File: config.mk
export PLATFORM = ihp-sg13g2
export DESIGN_NAME = pix_scan
export DESIGN_NICKNAME = d
export VERILOG_FILES = /design/src/rtl/pix_pkg.sv /design/src/rtl/pix_lane_mask.sv /design/src/rtl/pix_scan.sv
export SDC_FILE = /design/constraint.sdc
export NUM_CORES = 1
export LEC_CHECK = 0
export BUFFER_PORTS_ARGS = -buffer_cell sg13g2_buf_4
export CELL_PAD_IN_SITES_DETAIL_PLACEMENT = 0
export CELL_PAD_IN_SITES_GLOBAL_PLACEMENT = 2
export CORE_ASPECT_RATIO = 0.9
export CORE_MARGIN = 20
export CORE_UTILIZATION = 26
export CTS_BUF_LIST = sg13g2_buf_4 sg13g2_buf_8 sg13g2_buf_16
export CTS_CLUSTER_DIAMETER = 120
export DETAILED_ROUTE_END_ITERATION = 6
export GPL_ROUTABILITY_DRIVEN = 0
export GPL_TIMING_DRIVEN = 0
export PLACE_DENSITY = 0.6
export SLEW_MARGIN = 20
export SYNTH_ARGS = -nofsm -noshare
export SYNTH_HDL_FRONTEND = slang
export SYNTH_SLANG_ARGS = --single-unit
File: constraint.sdc
create_clock -name clk -period 3.4 [get_ports clk]
set_input_delay 0.17 -clock clk [delete_from_list [all_inputs] [get_ports clk]]
set_output_delay 0.17 -clock clk [all_outputs]
set_load 0.03 [all_outputs]
File: src/rtl/pix_pkg.sv
// ---------------------------------------------------------------------------
// pix_pkg
// Shared types and constants for the pixel-coordinate scanner and the blocks
// that reuse its lane-mask logic (e.g. the write-back collector).
//
// Contents:
//   scan_state_t   - scanner FSM states (IDLE, RUN, DONE)
//   PIX_X_BITS     - default width of x coordinates / x extent
//   PIX_Y_BITS     - default width of y coordinates / y extent
//   PIX_NUM_LANES  - default number of pixels issued per beat
//   laneExtBits()  - width needed to add a lane offset to an x coordinate
//                    without wrapping
// ---------------------------------------------------------------------------
package pix_pkg;

   typedef enum logic [1:0] {
      IDLE = 2'd0,
      RUN  = 2'd1,
      DONE = 2'd2
   } scan_state_t;

   localparam int PIX_X_BITS    = 10;
   localparam int PIX_Y_BITS    = 10;
   localparam int PIX_NUM_LANES = 4;

   // An x coordinate can be as large as 2^xBits-1 and a lane offset as large
   // as lanes, so the sum needs enough headroom bits to hold both without
   // wrapping back into the valid range.
   function automatic int laneExtBits(input int xBits, input int lanes);
      return xBits + $clog2(lanes + 1);
   endfunction

endpackage : pix_pkg

File: src/rtl/pix_lane_mask.sv
// ---------------------------------------------------------------------------
// pix_lane_mask
// Purely combinational helper that decides, for a beat starting at column
// i_baseX, which of the NUM_LANES adjacent pixels fall inside the row and
// whether this beat is the last one of the row.
//
// Ports:
//   i_baseX     in  X_BITS     column of lane 0
//   i_xMax      in  X_BITS     last valid column index of the row
//   o_laneMask  out NUM_LANES  bit i set when i_baseX+i <= i_xMax
//   o_rowLast   out 1          set when i_baseX+NUM_LANES > i_xMax
// ---------------------------------------------------------------------------
module pix_lane_mask
   import pix_pkg::*;
#(
   parameter int X_BITS    = PIX_X_BITS,
   parameter int NUM_LANES = PIX_NUM_LANES
) (
   input  logic [X_BITS-1:0]    i_baseX,
   input  logic [X_BITS-1:0]    i_xMax,
   output logic [NUM_LANES-1:0] o_laneMask,
   output logic                 o_rowLast
);

   localparam int EXT_BITS = laneExtBits(X_BITS, NUM_LANES);

   logic [EXT_BITS-1:0] w_baseExt;
   logic [EXT_BITS-1:0] w_xMaxExt;

   // Widen both operands so base+offset cannot wrap when the row ends near
   // the top of the coordinate range.
   assign w_baseExt = EXT_BITS'(i_baseX);
   assign w_xMaxExt = EXT_BITS'(i_xMax);

   // One comparator per lane: a lane is live while its column is still at or
   // left of the row's last column, which gives a partial mask on the tail.
   always_comb begin
      o_laneMask = '0;
      for (int i = 0; i < NUM_LANES; i++) begin
         o_laneMask[i] = ((w_baseExt + EXT_BITS'(i)) <= w_xMaxExt);
      end
   end

   // The beat is the last of its row when the next beat would start past
   // the row's last column.
   assign o_rowLast = ((w_baseExt + EXT_BITS'(NUM_LANES)) > w_xMaxExt);

endmodule : pix_lane_mask

File: src/rtl/pix_scan.sv
// ---------------------------------------------------------------------------
// pix_scan
// Row-major pixel-coordinate scanner feeding NUM_LANES parallel iteration
// engines. Frame extents are latched on start; each beat carries the column
// of lane 0, the row, a mask of in-frame lanes and row/frame boundary flags.
//
// Ports:
//   clk             in  1          system clock, rising edge
//   rst             in  1          asynchronous active-high reset
//   start           in  1          begin a frame (honoured only in IDLE)
//   abort           in  1          synchronous cancel, any state
//   x_max           in  X_BITS     last column, sampled on accepted start
//   y_max           in  Y_BITS     last row, sampled on accepted start
//   out_valid       out 1          beat available
//   out_ready       in  1          consumer accepts beat
//   out_x           out X_BITS     column of lane 0 (lane i is out_x+i)
//   out_y           out Y_BITS     row of the beat
//   out_lane_mask   out NUM_LANES  lanes holding in-frame pixels
//   out_row_last    out 1          beat contains the last column
//   out_frame_last  out 1          beat contains the last pixel of the frame
//   busy            out 1          scanner not idle
//   done            out 1          one-cycle pulse after the final beat
// ---------------------------------------------------------------------------
module pix_scan
   import pix_pkg::*;
#(
   parameter int X_BITS    = PIX_X_BITS,
   parameter int Y_BITS    = PIX_Y_BITS,
   parameter int NUM_LANES = PIX_NUM_LANES
) (
   input  logic                 clk,
   input  logic                 rst,
   input  logic                 start,
   input  logic                 abort,
   input  logic [X_BITS-1:0]    x_max,
   input  logic [Y_BITS-1:0]    y_max,
   output logic                 out_valid,
   input  logic                 out_ready,
   output logic [X_BITS-1:0]    out_x,
   output logic [Y_BITS-1:0]    out_y,
   output logic [NUM_LANES-1:0] out_lane_mask,
   output logic                 out_row_last,
   output logic                 out_frame_last,
   output logic                 busy,
   output logic                 done
);

   scan_state_t         r_state;
   logic [X_BITS-1:0]   r_xMaxLat;
   logic [Y_BITS-1:0]   r_yMaxLat;
   logic [X_BITS-1:0]   r_outX;
   logic [Y_BITS-1:0]   r_outY;
   logic                r_valid;
   logic                r_busy;
   logic                r_done;

   logic [NUM_LANES-1:0] w_laneMask;
   logic                 w_rowLast;
   logic                 w_frameLast;
   logic                 w_inRun;
   logic                 w_handshake;

   // Lane mask and row boundary are derived from the registered beat
   // position and the latched extent, so they always line up with out_x.
   pix_lane_mask #(
      .X_BITS    (X_BITS),
      .NUM_LANES (NUM_LANES)
   ) u_laneMask (
      .i_baseX    (r_outX),
      .i_xMax     (r_xMaxLat),
      .o_laneMask (w_laneMask),
      .o_rowLast  (w_rowLast)
   );

   assign w_inRun     = (r_state == RUN);
   assign w_frameLast = w_rowLast && (r_outY == r_yMaxLat);
   assign w_handshake = r_valid && out_ready;

   // Scanner FSM. abort wins over everything including a same-cycle start
   // or handshake, so an aborted beat is never advanced past and no done
   // pulse is produced. Beat fields only move on a handshake, which keeps
   // them stable under backpressure.
   always_ff @(posedge clk or posedge rst) begin
      if (rst) begin
         r_state   <= IDLE;
         r_xMaxLat <= '0;
         r_yMaxLat <= '0;
         r_outX    <= '0;
         r_outY    <= '0;
         r_valid   <= 1'b0;
         r_busy    <= 1'b0;
         r_done    <= 1'b0;
      end else begin
         r_done <= 1'b0;
         if (abort) begin
            r_state <= IDLE;
            r_valid <= 1'b0;
            r_busy  <= 1'b0;
         end else begin
            case (r_state)
               IDLE: begin
                  if (start) begin
                     r_xMaxLat <= x_max;
                     r_yMaxLat <= y_max;
                     r_outX    <= '0;
                     r_outY    <= '0;
                     r_valid   <= 1'b1;
                     r_busy    <= 1'b1;
                     r_state   <= RUN;
                  end
               end
               RUN: begin
                  if (w_handshake) begin
                     if (w_frameLast) begin
                        r_valid <= 1'b0;
                        r_done  <= 1'b1;
                        r_state <= DONE;
                     end else if (w_rowLast) begin
                        r_outX <= '0;
                        r_outY <= r_outY + Y_BITS'(1);
                     end else begin
                        r_outX <= r_outX + X_BITS'(NUM_LANES);
                     end
                  end
               end
               DONE: begin
                  r_busy  <= 1'b0;
                  r_state <= IDLE;
               end
               default: begin
                  r_valid <= 1'b0;
                  r_busy  <= 1'b0;
                  r_state <= IDLE;
               end
            endcase
         end
      end
   end

   // Boundary flags and the mask are forced low outside RUN so that reset
   // and idle present an all-zero beat even though the mask logic would
   // otherwise flag lane 0 of an empty extent.
   assign out_valid      = r_valid;
   assign out_x          = r_outX;
   assign out_y          = r_outY;
   assign out_lane_mask  = w_inRun ? w_laneMask : '0;
   assign out_row_last   = w_inRun && w_rowLast;
   assign out_frame_last = w_inRun && w_frameLast;
   assign busy           = r_busy;
   assign done           = r_done;

endmodule : pix_scan

==> results of run 1 <==
layout make-up:
class	count	area, um^2
clock buffers	9	212
flip-flops and latches	43	2110
fillers	1346	13400
multi-input cells	258	2820
plain buffers	19	269
clock inverters	5	27.2
tie cells	2	14.5
repair buffers	76	922
inverters	20	109
report_power, final:
group / total (W) / internal, W / switching [W]
sequential: 0.000981 / 0.000858 / 0.000124
combinational: 0.000847 / 0.000400 / 0.000446
clock: 0.000345 / 0.000199 / 0.000145
total: 0.00217 / 0.00146 / 0.000715
per-layer routing:
metal / global-route usage / vias to the layer above
Metal1: - / 1414
Metal2: 0.116 / 1253
Metal3: 0.103 / 12
Metal4: 0.00121 / 0
Metal5: 0 / -
registers in the layout, summed over array words and instances, names as in the netlist:
register and count:
r_xMaxLat 10, done 1, out_y 10, r_state 2
r_yMaxLat 10, out_valid 1, out_x 8, busy 1
worst reg2reg max path, stage by stage, from the launching register on:
cell and delay (ns):
sg13g2_dfrbpq_1 0.30, sg13g2_buf_8 0.13, sg13g2_buf_1 0.16, sg13g2_nand4_1 0.29, sg13g2_o21ai_1 0.24, sg13g2_nand4_1 0.15
sg13g2_and2_1 0.11, sg13g2_a221oi_1 0.16, sg13g2_buf_4 0.15, sg13g2_buf_1 0.19, sg13g2_nor4_1 0.08, sg13g2_nor2_1 0.30
sg13g2_o21ai_1 0.11
path summary, 6_finish.rpt:
check                      slack [ns]     start           end  depth (start not counted)
max in group asynchronous        2.44       rst          busy                          4
min                              0.19  x_max[1]  r_xMaxLat[1]                          2
max                              0.74  out_x[3]  out_row_last                         13
min reg2reg                      0.30      busy          busy                          2
max reg2reg                      0.90  out_x[3]      out_x[8]                         12
min in group asynchronous        0.28       rst      out_x[9]                          2
synth_stat cells (all sizes together):
master / n / share of area
xnor2: 12 / 0.033
nand3: 10 / 0.017
a21oi: 12 / 0.021
dfrbpq: 43 / 0.40
and4: 3 / 0.0082
nor2b: 10 / 0.017
or2: 6 / 0.011
buf: 19 / 0.051
a221oi: 7 / 0.019
nand2b: 11 / 0.019
a21o: 9 / 0.022
o21ai: 33 / 0.056
nand4: 9 / 0.018
nor3: 13 / 0.025
nand2: 33 / 0.045
and2: 11 / 0.019
and3: 3 / 0.0072
mux2: 25 / 0.085
or3: 2 / 0.0048
nand3b: 8 / 0.019
tielo: 1 / 0.0014
a22oi: 11 / 0.022
inv: 20 / 0.021
nor4: 9 / 0.027
nor2: 16 / 0.022
xor2: 5 / 0.014
kinds of logic after synthesis:
family                    count (synthesis)
other                                     1
muxes                                    25
buffers and inverters                    39
AOI/OAI and AO/OA                        72
DFF                                      43
xor gates and xnor gates                 17
and+or+nand+nor                         144
through the flow:
stage | area (um^2) | power [W] | setup WS (ns) | util | instances
final | 6480 | 0.00217 | 0.745 | 0.326 | 432
after global routing | 6480 | 0.00230 | 0.583 | 0.326 | 432
after CTS | 6480 | 0.00219 | 0.777 | 0.326 | 432
after detailed placement | 6240 | 0.00184 | 0.928 | 0.314 | 418
after global placement | 6060 | 0.00182 | 1.31 | 0.305 | 393
after floorplan | 5320 | 0.00153 | 1.64 | - | 342
==> out/qor_table.md, run 1 <==
| Parameter | Value |
|:---|:---|
| Class of the tightest hold or removal check | in2reg |
| Worst hold slack | 0.187 ns |
| Clock Latency Late Sink | 0.18 ns |
| Via count of the first global-routing pass | 2859 |
| First-iteration detailed-routing DRC count | 58 |
| Final setup violation count | 0 |
| Worst Path Max Fanout | 8 |
| Clock root buffer | sg13g2_buf_8 |
| Leading cell type in the layout, fill and taps excluded | sg13g2_buf_4 |
| Area fraction in compound gates after synthesis | 0.140 |
| Number of levels the H-tree was split into | 3 |
| Post-route fraction of the period consumed by the critical path | 0.781 |
| Arrival time at the worst endpoint | 2.49 ns |
| Final #Nets | 454 |
| Count of buffers from port buffering | 51 |
| Number of primary I/O pins | 54 |
| Total Wirelength | 13.3 mm |
| Uppermost routed layer | Metal4 |
| Final Hold Violating Endpoints | 0 |
| Count of instances resized after the clock tree is built | 0 |
| HPWL reported at the end of detailed placement | 10.6 mm |
| CP Cell Sequence | buf_8 > buf_1 > nand4_1 > o21ai_1 > nand4_1 > and2_1 > a221oi_1 > buf_4 > buf_1 > or2_2 > buf_4 > nor2_1 > buf_4 |
| Wire length of the first global-routing pass | 20.2 mm |
| Setup skew after layout | 0.00537 ns |
| Initial core utilization | 0.267 |
| TritonCTS clock tree | built |
| Status | finished, final reports clean |
| Normalized max-slew margin | 0.839 |
| Sequential area share after synthesis | 0.397 |
| Area overhead of the layout relative to synthesis | 22.0% |
| Total vias in the final route | 2679 |
| Largest stage delay, worst path | 0.30 ns |
| Number of max-slew violations in the final report | 0 |
| Mean post-synth cell area | 15.6 um^2 |
| Std-Cell Core Area | 19900 um^2 |
| Max-fanout violation count | 0 |
| Number of tap cells added at floorplan | 0 |
| Chip Height | 176 um |
| Pwr dens | 335 nW/um^2 |
| Portion of netlist area occupied by mux cells | 0.0854 |
| RSZ-0062 raised after global routing | false |
| Most common cell type on the critical path | sg13g2_buf_4 |
| Cell family contributing the most delay on the critical path | buffers and inverters |
| Post-CTS Setup Inserts | 0 |
| Post-synthesis register bit count | 43 |
| Metal2 Routed Length | 6.15 mm |
| Pleak | 871 nW |
| Antenna fix cells | 0 |
| Area of the die | 33500 um^2 |
| Die Width | 191 um |
| Row cnt | 35 |
| Nature of the critical path endpoint | primary output |
| Num CTS Buffers | 9 |
| Clock Sink Count | 43 |
| Residual overflow from global routing | 0 |
| Most used cells in the layout excluding fill and tap cells | sg13g2_buf_4, sg13g2_dfrbpq_1, sg13g2_buf_1 |
| Detail-routed via count per cell | 6.20 |
| Category of the worst setup path launch point | flip-flop |
| Maximum number of pins on one net before global-route repair | 9 |
| Cell at the slowest stage of the critical path | sg13g2_dfrbpq_1 |
| Length of the first detailed-routing pass in iterations | 4 |
| Distinct cell type count after synthesis | 32 |
| Initial antenna violation count | 0 |
| Basic-gate share of the synthesized area counting and, or, nand and nor cells | 0.259 |
| Post-CTS clock slew at the launch and capture registers of the worst setup and hold paths | 0.03 ns |
| Largest family of logic cells by synthesized area | simple AND/OR/NAND/NOR gates |
| Per-cell routed wire length | 30.8 um |
| Startpoint-to-endpoint class of the critical path | reg2out |
| Largest buffer count on any clock path | 2 |
| CP required | 3.23 ns |
| Combined buffer and inverter count along the critical path | 6 |
| Accumulated negative setup slack | 0 ns |
| Max_cap viols | 0 |
| Worst Max-Slew Pin Slew | 0.404 ns |
| Metal3 routed WL | 7.02 mm |
| Maximum achievable frequency | 377 MHz |
| Metal4 Wirelength | 113 um |
| Post-Synthesis Cells | 341 |
| Cell area after technology mapping | 5310 um^2 |
| Post-route antenna net violation count | 0 |
| Maximum ir drop on the vdd rail | 3250 uV |
| Crit path time final | 2.66 ns |
| Overall track demand over capacity in global routing | 0.0546 |
| Fraction of final layout cells with drive strength greater than 1 | 0.181 |
| Number of warnings reported in the yosys synthesis log | 1 |
| Post-synthesis xor/xnor area fraction | 0.0465 |
| Hold buffer count at cts | 0 |
| Residual DRC | 0 |
Note: power is estimated with default switching activity, not from simulation.
==> inputs of run 2 (changes only) <==
Settings changed: PLACE_DENSITY 0.6 to 0.62.
Clock period 3.4 ns to 2.25 ns, I/O delays scaled along.
==> run 2 against run 1 <==
Critical path depth is 1 higher. Hold slack worse by 0.060 ns. Global-route usage is 0.14 points higher. Sequential share of layout area is 0.69 points lower. Wire length is 0.84% higher. Register-to-register slack worse by 0.69 ns. First-iteration DRC count is 50% higher. Non-clock buffer count is 15 higher. Final cell count is 3.5% higher. Power is 54% higher. Clock skew hardly changed. Combinational power is 59% higher. Critical path type unchanged.
==> out/qor_table.md, run 2 (synthesis results as in run 1) <==
| Parameter | Value |
|:---|:---|
| Antenna fix cells | 0 |
| Std-Cell Core Area | 19900 um^2 |
| Total vias in the final route | 2774 |
| Final setup violation count | 0 |
| Nature of the critical path endpoint | primary output |
| Arrival time at the worst endpoint | 1.99 ns |
| Area taken by flip-flops and latches | 2110 um^2 |
| Post-route antenna net violation count | 0 |
| HPWL reported at the end of detailed placement | 10.6 mm |
| Chip Height | 176 um |
| Maximum ir drop on the vdd rail | 11600 uV |
| Final cell utilization of the core | 0.334 |
| Worst Path Max Fanout | 8 |
| Cell at the slowest stage of the critical path | sg13g2_dfrbpq_2 |
| Final Hold Violating Endpoints | 0 |
| Critical hold path startpoint | x_max[3] |
| Clock Sink Count | 43 |
| Row cnt | 35 |
| Number of tap cells added at floorplan | 0 |
| Count of buffers from port buffering | 51 |
| Area of the die | 33500 um^2 |
| Die Width | 191 um |
| Maximum number of pins on one net before global-route repair | 9 |
| Cell depth of the worst min-delay path | 2 |
| Layout fillers | 1353 |
| Area overhead of the layout relative to synthesis | 25.1% |
| Most common cell type on the critical path | sg13g2_buf_4 |
| Initial antenna violation count | 0 |
| R2R cell count | 12 |
| R2r endpoint | out_x[8] |
| Worst path setup slack after routing | 0.148 ns |
| Worst setup slack for register-to-register paths | 0.21 ns |
| Largest stage delay, worst path | 0.23 ns |
| Number of levels the H-tree was split into | 3 |
| Post-route fraction of the period consumed by the critical path | 0.934 |
| RSZ-0062 raised after global routing | false |
| Residual DRC | 0 |
| Class of the tightest hold or removal check | in2reg |
| Number of max-slew violations in the final report | 0 |
| Clock Latency Late Sink | 0.18 ns |
| CP required | 2.14 ns |
| Total area of multi-input combinational cells | 2830 um^2 |
| Wire length of the first global-routing pass | 20.8 mm |
| Hold Crit Endpoint | r_xMaxLat[3] |
| Length of the first detailed-routing pass in iterations | 4 |
| Fraction of final layout cells with drive strength greater than 1 | 0.206 |
| Number of primary I/O pins | 54 |
| TritonCTS clock tree | built |
| Post-CTS clock slew at the launch and capture registers of the worst setup and hold paths | 0.03 ns |
| CP Cell Sequence | and4_1 > buf_8 > buf_4 > nand4_1 > buf_4 > o21ai_1 > nand2_1 > and2_1 > buf_8 > buf_2 > or2_2 > buf_4 > nor2_2 > buf_4 |
| Final #Nets | 469 |
| Via count of the first global-routing pass | 2933 |
| Crit path time final | 2.10 ns |
| Worst hold slack | 0.127 ns |
| Maximum achievable frequency | 476 MHz |
| Status | finished, final reports clean |
| Setup slack after placement | -0.154 ns |
| Largest buffer count on any clock path | 2 |
| Startpoint-to-endpoint class of the critical path | reg2out |
| Overall track demand over capacity in global routing | 0.0560 |
| Leading cell type in the layout, fill and taps excluded | sg13g2_buf_4 |
| Worst Max-Slew Pin Slew | 0.430 ns |
| Combined buffer and inverter count along the critical path | 7 |
| Residual overflow from global routing | 0 |
| Per-cell routed wire length | 30.0 um |
| Num CTS Buffers | 9 |
| Detail-routed via count per cell | 6.21 |
| Max-fanout violation count | 0 |
| Pwr dens | 504 nW/um^2 |
| Initial core utilization | 0.267 |
| Category of the worst setup path launch point | flip-flop |
| Pleak | 858 nW |
| Reg-to-Reg Start | out_x[2] |
| Setup skew after layout | 0.00559 ns |
| Max_cap viols | 0 |
| Clock root buffer | sg13g2_buf_8 |
| Most used cells in the layout excluding fill and tap cells | sg13g2_buf_4, sg13g2_buf_1, sg13g2_dfrbpq_1 |
| Normalized max-slew margin | 0.829 |
| Cell family contributing the most delay on the critical path | buffers and inverters |
| First-iteration detailed-routing DRC count | 87 |
| Total Wirelength | 13.4 mm |
run 2: stage by stage:
| stage | instance area, um^2 | total power (W) | instances | setup TNS [ns] |
|---|---|---|---|---|
| 2_1_floorplan | 5320 | 0.00231 | 342 | 0 |
| 4_1_cts | 6540 | 0.00333 | 438 | 0 |
| 3_5_place_dp | 6240 | 0.00279 | 418 | -1.09 |
| 6_report | 6640 | 0.00335 | 447 | 0 |
| 5_1_grt | 6640 | 0.00356 | 447 | 0 |
| 3_3_place_gp | 6060 | 0.00274 | 393 | 0 |
run 2: report_power, final:
part | total, W | internal (W) | switching (W)
Combinational | 0.00135 | 0.000651 | 0.000700
Clock | 0.000519 | 0.000301 | 0.000217
Sequential | 0.00148 | 0.00130 | 0.000176
Total | 0.00335 | 0.00225 | 0.00109
run 2: final cells by class:
class                      count  share of cell area
tie                            2             0.00219
timing repair buffer          91               0.160
inverter                      20              0.0164
buffer                        19              0.0404
sequential                    43               0.318
clock inverter                 5             0.00410
multi-input combinational    258               0.426
clock buffer                   9              0.0320
run 2: worst max-delay path by stage:
stage	slack [ns]	to	cells past startpoint	startpoint
final	0.15	out_row_last	14	out_x[2]
after CTS	0.002	out_row_last	15	out_x[3]
after global routing	0.01	out_row_last	13	out_x[2]
after floorplan	0.51	out_y[8]	10	out_x[3]
after global placement	0.14	out_x[7]	10	out_x[3]
after detailed placement	-0.15	out_x[7]	12	out_x[3]
run 2: worst register-to-register path, stage delays in order, from the launching register on:
cell and delay, ns:
sg13g2_dfrbpq_2 0.23, sg13g2_buf_8 0.10, sg13g2_buf_1 0.16, sg13g2_nand2b_1 0.13, sg13g2_a221oi_1 0.18, sg13g2_nand4_1 0.13
sg13g2_and2_2 0.12, sg13g2_a221oi_1 0.14, sg13g2_buf_4 0.13, sg13g2_buf_4 0.12, sg13g2_nor4_1 0.05, sg13g2_nor2_1 0.32
sg13g2_o21ai_1 0.11
run 2: layer usage:
| layer | vias up | global-route usage | wire, um |
|---|---|---|---|
| Metal4 | 2 | 0 | 265 |
| Metal5 | - | 0 | 28 |
| Metal3 | 38 | 0.101 | 6630 |
| Metal2 | 1284 | 0.126 | 6480 |
| Metal1 | 1450 | - | - |
run 2: timing repair:
action / in CTS / in global routing
setup endpoints to repair: 14 / 9
pin swaps: 5 / 6
setup buffers: 6 / 9
hold endpoints to repair: 0 / 0
hold buffers: 0 / 0
resized for setup: 6 / 9
==> inputs of run 3 (changes only) <==
Settings changed: CORE_UTILIZATION 26 to 34, PLACE_DENSITY 0.62 to 0.78.
==> run 3 against run 2 <==
Power shrank 6.0%. Largest power group unchanged. Global-route usage grew 0.58 points. Core utilization increased by 10 points.
==> out/qor_table.md, run 3 (synthesis results as in run 1) <==
| Parameter | Value |
|:---|:---|
| Status | finished, final reports clean |
| Residual overflow from global routing | 0 |
| Number of primary I/O pins | 54 |
| RSZ-0062 raised after global routing | false |
| Post-route fraction of the period consumed by the critical path | 0.941 |
| Total vias in the final route | 2738 |
| Largest buffer count on any clock path | 2 |
| Fraction of final layout cells with drive strength greater than 1 | 0.205 |
| R2R cell count | 13 |
| Clock root buffer | sg13g2_buf_4 |
| Worst setup slack for register-to-register paths | 0.24 ns |
| Worst path depth | 14 |
| Via count of the first global-routing pass | 2906 |
| Overall power | 0.00315 W |
| Grt Metal2 use | 0.131 |
| Chip Height | 159 um |
| Pleak | 561 nW |
| Area overhead of the layout relative to synthesis | 22.8% |
| Num CTS Buffers | 9 |
| Initial antenna violation count | 0 |
| Startpoint-to-endpoint class of the critical path | reg2out |
| Dpl cells | 418 |
| Category of the worst setup path launch point | flip-flop |
| Number of tap cells added at floorplan | 0 |
| Most used cells in the layout excluding fill and tap cells | sg13g2_buf_4, sg13g2_dfrbpq_1, sg13g2_buf_1 |
| First-iteration detailed-routing DRC count | 108 |
| Final Hold Violating Endpoints | 0 |
| Per-cell routed wire length | 27.6 um |
| Total area of multi-input combinational cells | 2820 um^2 |
| Reg-to-Reg Start | out_x[3] |
| Max-fanout violation count | 0 |
| Area taken by flip-flops and latches | 2110 um^2 |
| Pwr dens | 482 nW/um^2 |
| Hold buffer count at cts | 0 |
| HPWL reported at the end of detailed placement | 9.59 mm |
| Die Width | 172 um |
| Layout fillers | 936 |
| Cell family contributing the most delay on the critical path | buffers and inverters |
| Cell Area, Placed | 6240 um^2 |
| Count of buffers from port buffering | 51 |
| Most common cell type on the critical path | sg13g2_buf_4 |
| Row cnt | 30 |
| Crit path time final | 2.12 ns |
| Final setup violation count | 0 |
| Leading cell type in the layout, fill and taps excluded | sg13g2_buf_4 |
| CP Cell Sequence | buf_8 > buf_2 > nand4_1 > buf_2 > o21ai_1 > nand4_1 > and2_1 > a221oi_1 > buf_4 > buf_4 > or2_2 > buf_4 > nor2_2 > buf_4 |
| Clock Latency Late Sink | 0.24 ns |
| Arrival time at the worst endpoint | 2.01 ns |
| Nature of the critical path endpoint | primary output |
| Setup skew after layout | 0.00950 ns |
| Residual DRC | 0 |
| TritonCTS clock tree | built |
| Metal3 track demand over resource in global routing | 0.117 |
| Initial core utilization | 0.356 |
| GR Layer Usage Metal4 | 0 |
| Detail-routed via count per cell | 6.18 |
| Max_cap viols | 0 |
| Class of the tightest hold or removal check | in2reg |
| Number of max-slew violations in the final report | 0 |
| Worst Max-Slew Pin Slew | 0.406 ns |
| Maximum ir drop on the vdd rail | 4950 uV |
| Overall track demand over capacity in global routing | 0.0618 |
| Post-CTS clock slew at the launch and capture registers of the worst setup and hold paths | 0.05 ns |
| Final cell utilization of the core | 0.437 |
| Length of the first detailed-routing pass in iterations | 4 |
| Cell at the slowest stage of the critical path | sg13g2_dfrbpq_2 |
| Maximum number of pins on one net before global-route repair | 9 |
| Total Wirelength | 12.2 mm |
| Combined buffer and inverter count along the critical path | 7 |
| Accumulated negative setup slack | 0 ns |
| CP required | 2.14 ns |
| Worst Path Max Fanout | 8 |
| Normalized max-slew margin | 0.838 |
| Number of levels the H-tree was split into | 3 |
| Wire length of the first global-routing pass | 19.2 mm |
| Area of the die | 27200 um^2 |
| Final #Nets | 465 |
| Clock Sink Count | 43 |
| Cell depth of the worst min-delay path | 2 |
| Final non-filler cell area | 6520 um^2 |
| Critical hold path startpoint | y_max[8] |
| Hold Crit Endpoint | r_yMaxLat[8] |
| R2r endpoint | out_x[2] |
| Largest stage delay, worst path | 0.23 ns |
| Finished Layout Cells | 443 |
| Maximum achievable frequency | 472 MHz |
| Std-Cell Core Area | 14900 um^2 |
| Antenna fix cells | 0 |
| Grt peak-use layer | Metal2 |
| Post-route antenna net violation count | 0 |
==> run 3: cell count changes in the layout (fill, tap and decap cells not counted) <==
cell | previous run | this run
sg13g2_nor3_2 | 3 | 2
sg13g2_buf_2 | 4 | 6
sg13g2_nor3_1 | 10 | 11
sg13g2_buf_1 | 42 | 37
sg13g2_buf_8 | 16 | 7
sg13g2_and2_1 | 10 | 11
sg13g2_buf_4 | 57 | 65
sg13g2_and2_2 | 1 | 0
==> run 3: worst max path at each step <==
stage / startpoint / endpoint / slack [ns]
floorplan: out_x[3] / out_y[8] / 0.51
global placement: out_x[3] / out_x[4] / 0.26
detailed placement: out_x[3] / out_x[7] / -0.12
CTS: out_x[2] / out_row_last / 0.02
global route: out_x[4] / out_row_last / 0.009
finish: out_x[3] / out_row_last / 0.13
==> run 3: per-stage QoR <==
step	hold WS (ns)	worst slack (ns)
floorplan	0.244	0.507
global placement	0.285	0.258
detailed placement	0.287	-0.123
CTS	0.0584	0.0206
global route	0.0446	0.00854
finish	0.0688	0.132
==> run 3: layer usage <==
metal / wire, um / vias to the layer above / share of wire
Metal5: 14 / - / 0.0011
Metal4: 180 / 2 / 0.015
Metal3: 6300 / 42 / 0.52
Metal2: 5740 / 1261 / 0.47
Metal1: - / 1433 / -
==> run 3: report_power, final <==
group | internal, W | switching (W) | total (W)
Sequential | 0.00130 | 0.000168 | 0.00146
Combinational | 0.000641 | 0.000692 | 0.00133
Clock | 0.000154 | 0.000193 | 0.000348
Total | 0.00209 | 0.00105 | 0.00315
==> run 3: layout make-up <==
| cell class | count | share of cell area |
|---|---|---|
| Multi-Input combinational cell | 258 | 0.433 |
| Sequential cell | 43 | 0.324 |
| Timing Repair Buffer | 87 | 0.158 |
| Buffer | 19 | 0.0412 |
| Clock buffer | 9 | 0.0200 |
| Inverter | 20 | 0.0167 |
| Clock inverter | 5 | 0.00417 |
| Tie cell | 2 | 0.00223 |
==> run 3: worst reg2reg max path, stage by stage, from the launching register on <==
cell and delay (ns):
sg13g2_dfrbpq_2 0.23, sg13g2_buf_8 0.09, sg13g2_buf_2 0.11, sg13g2_nand4_1 0.10, sg13g2_buf_2 0.11, sg13g2_o21ai_1 0.12
sg13g2_nand4_1 0.13, sg13g2_and2_1 0.11, sg13g2_a221oi_1 0.15, sg13g2_buf_4 0.14, sg13g2_buf_4 0.12, sg13g2_nor4_1 0.05
sg13g2_nor2_1 0.30, sg13g2_o21ai_1 0.11
==> run 3: what timing repair did <==
action                     in CTS  in global routing
setup buffers                   4                  7
pin swaps                       3                  2
resized for setup               8                  5
setup endpoints to repair      12                  8
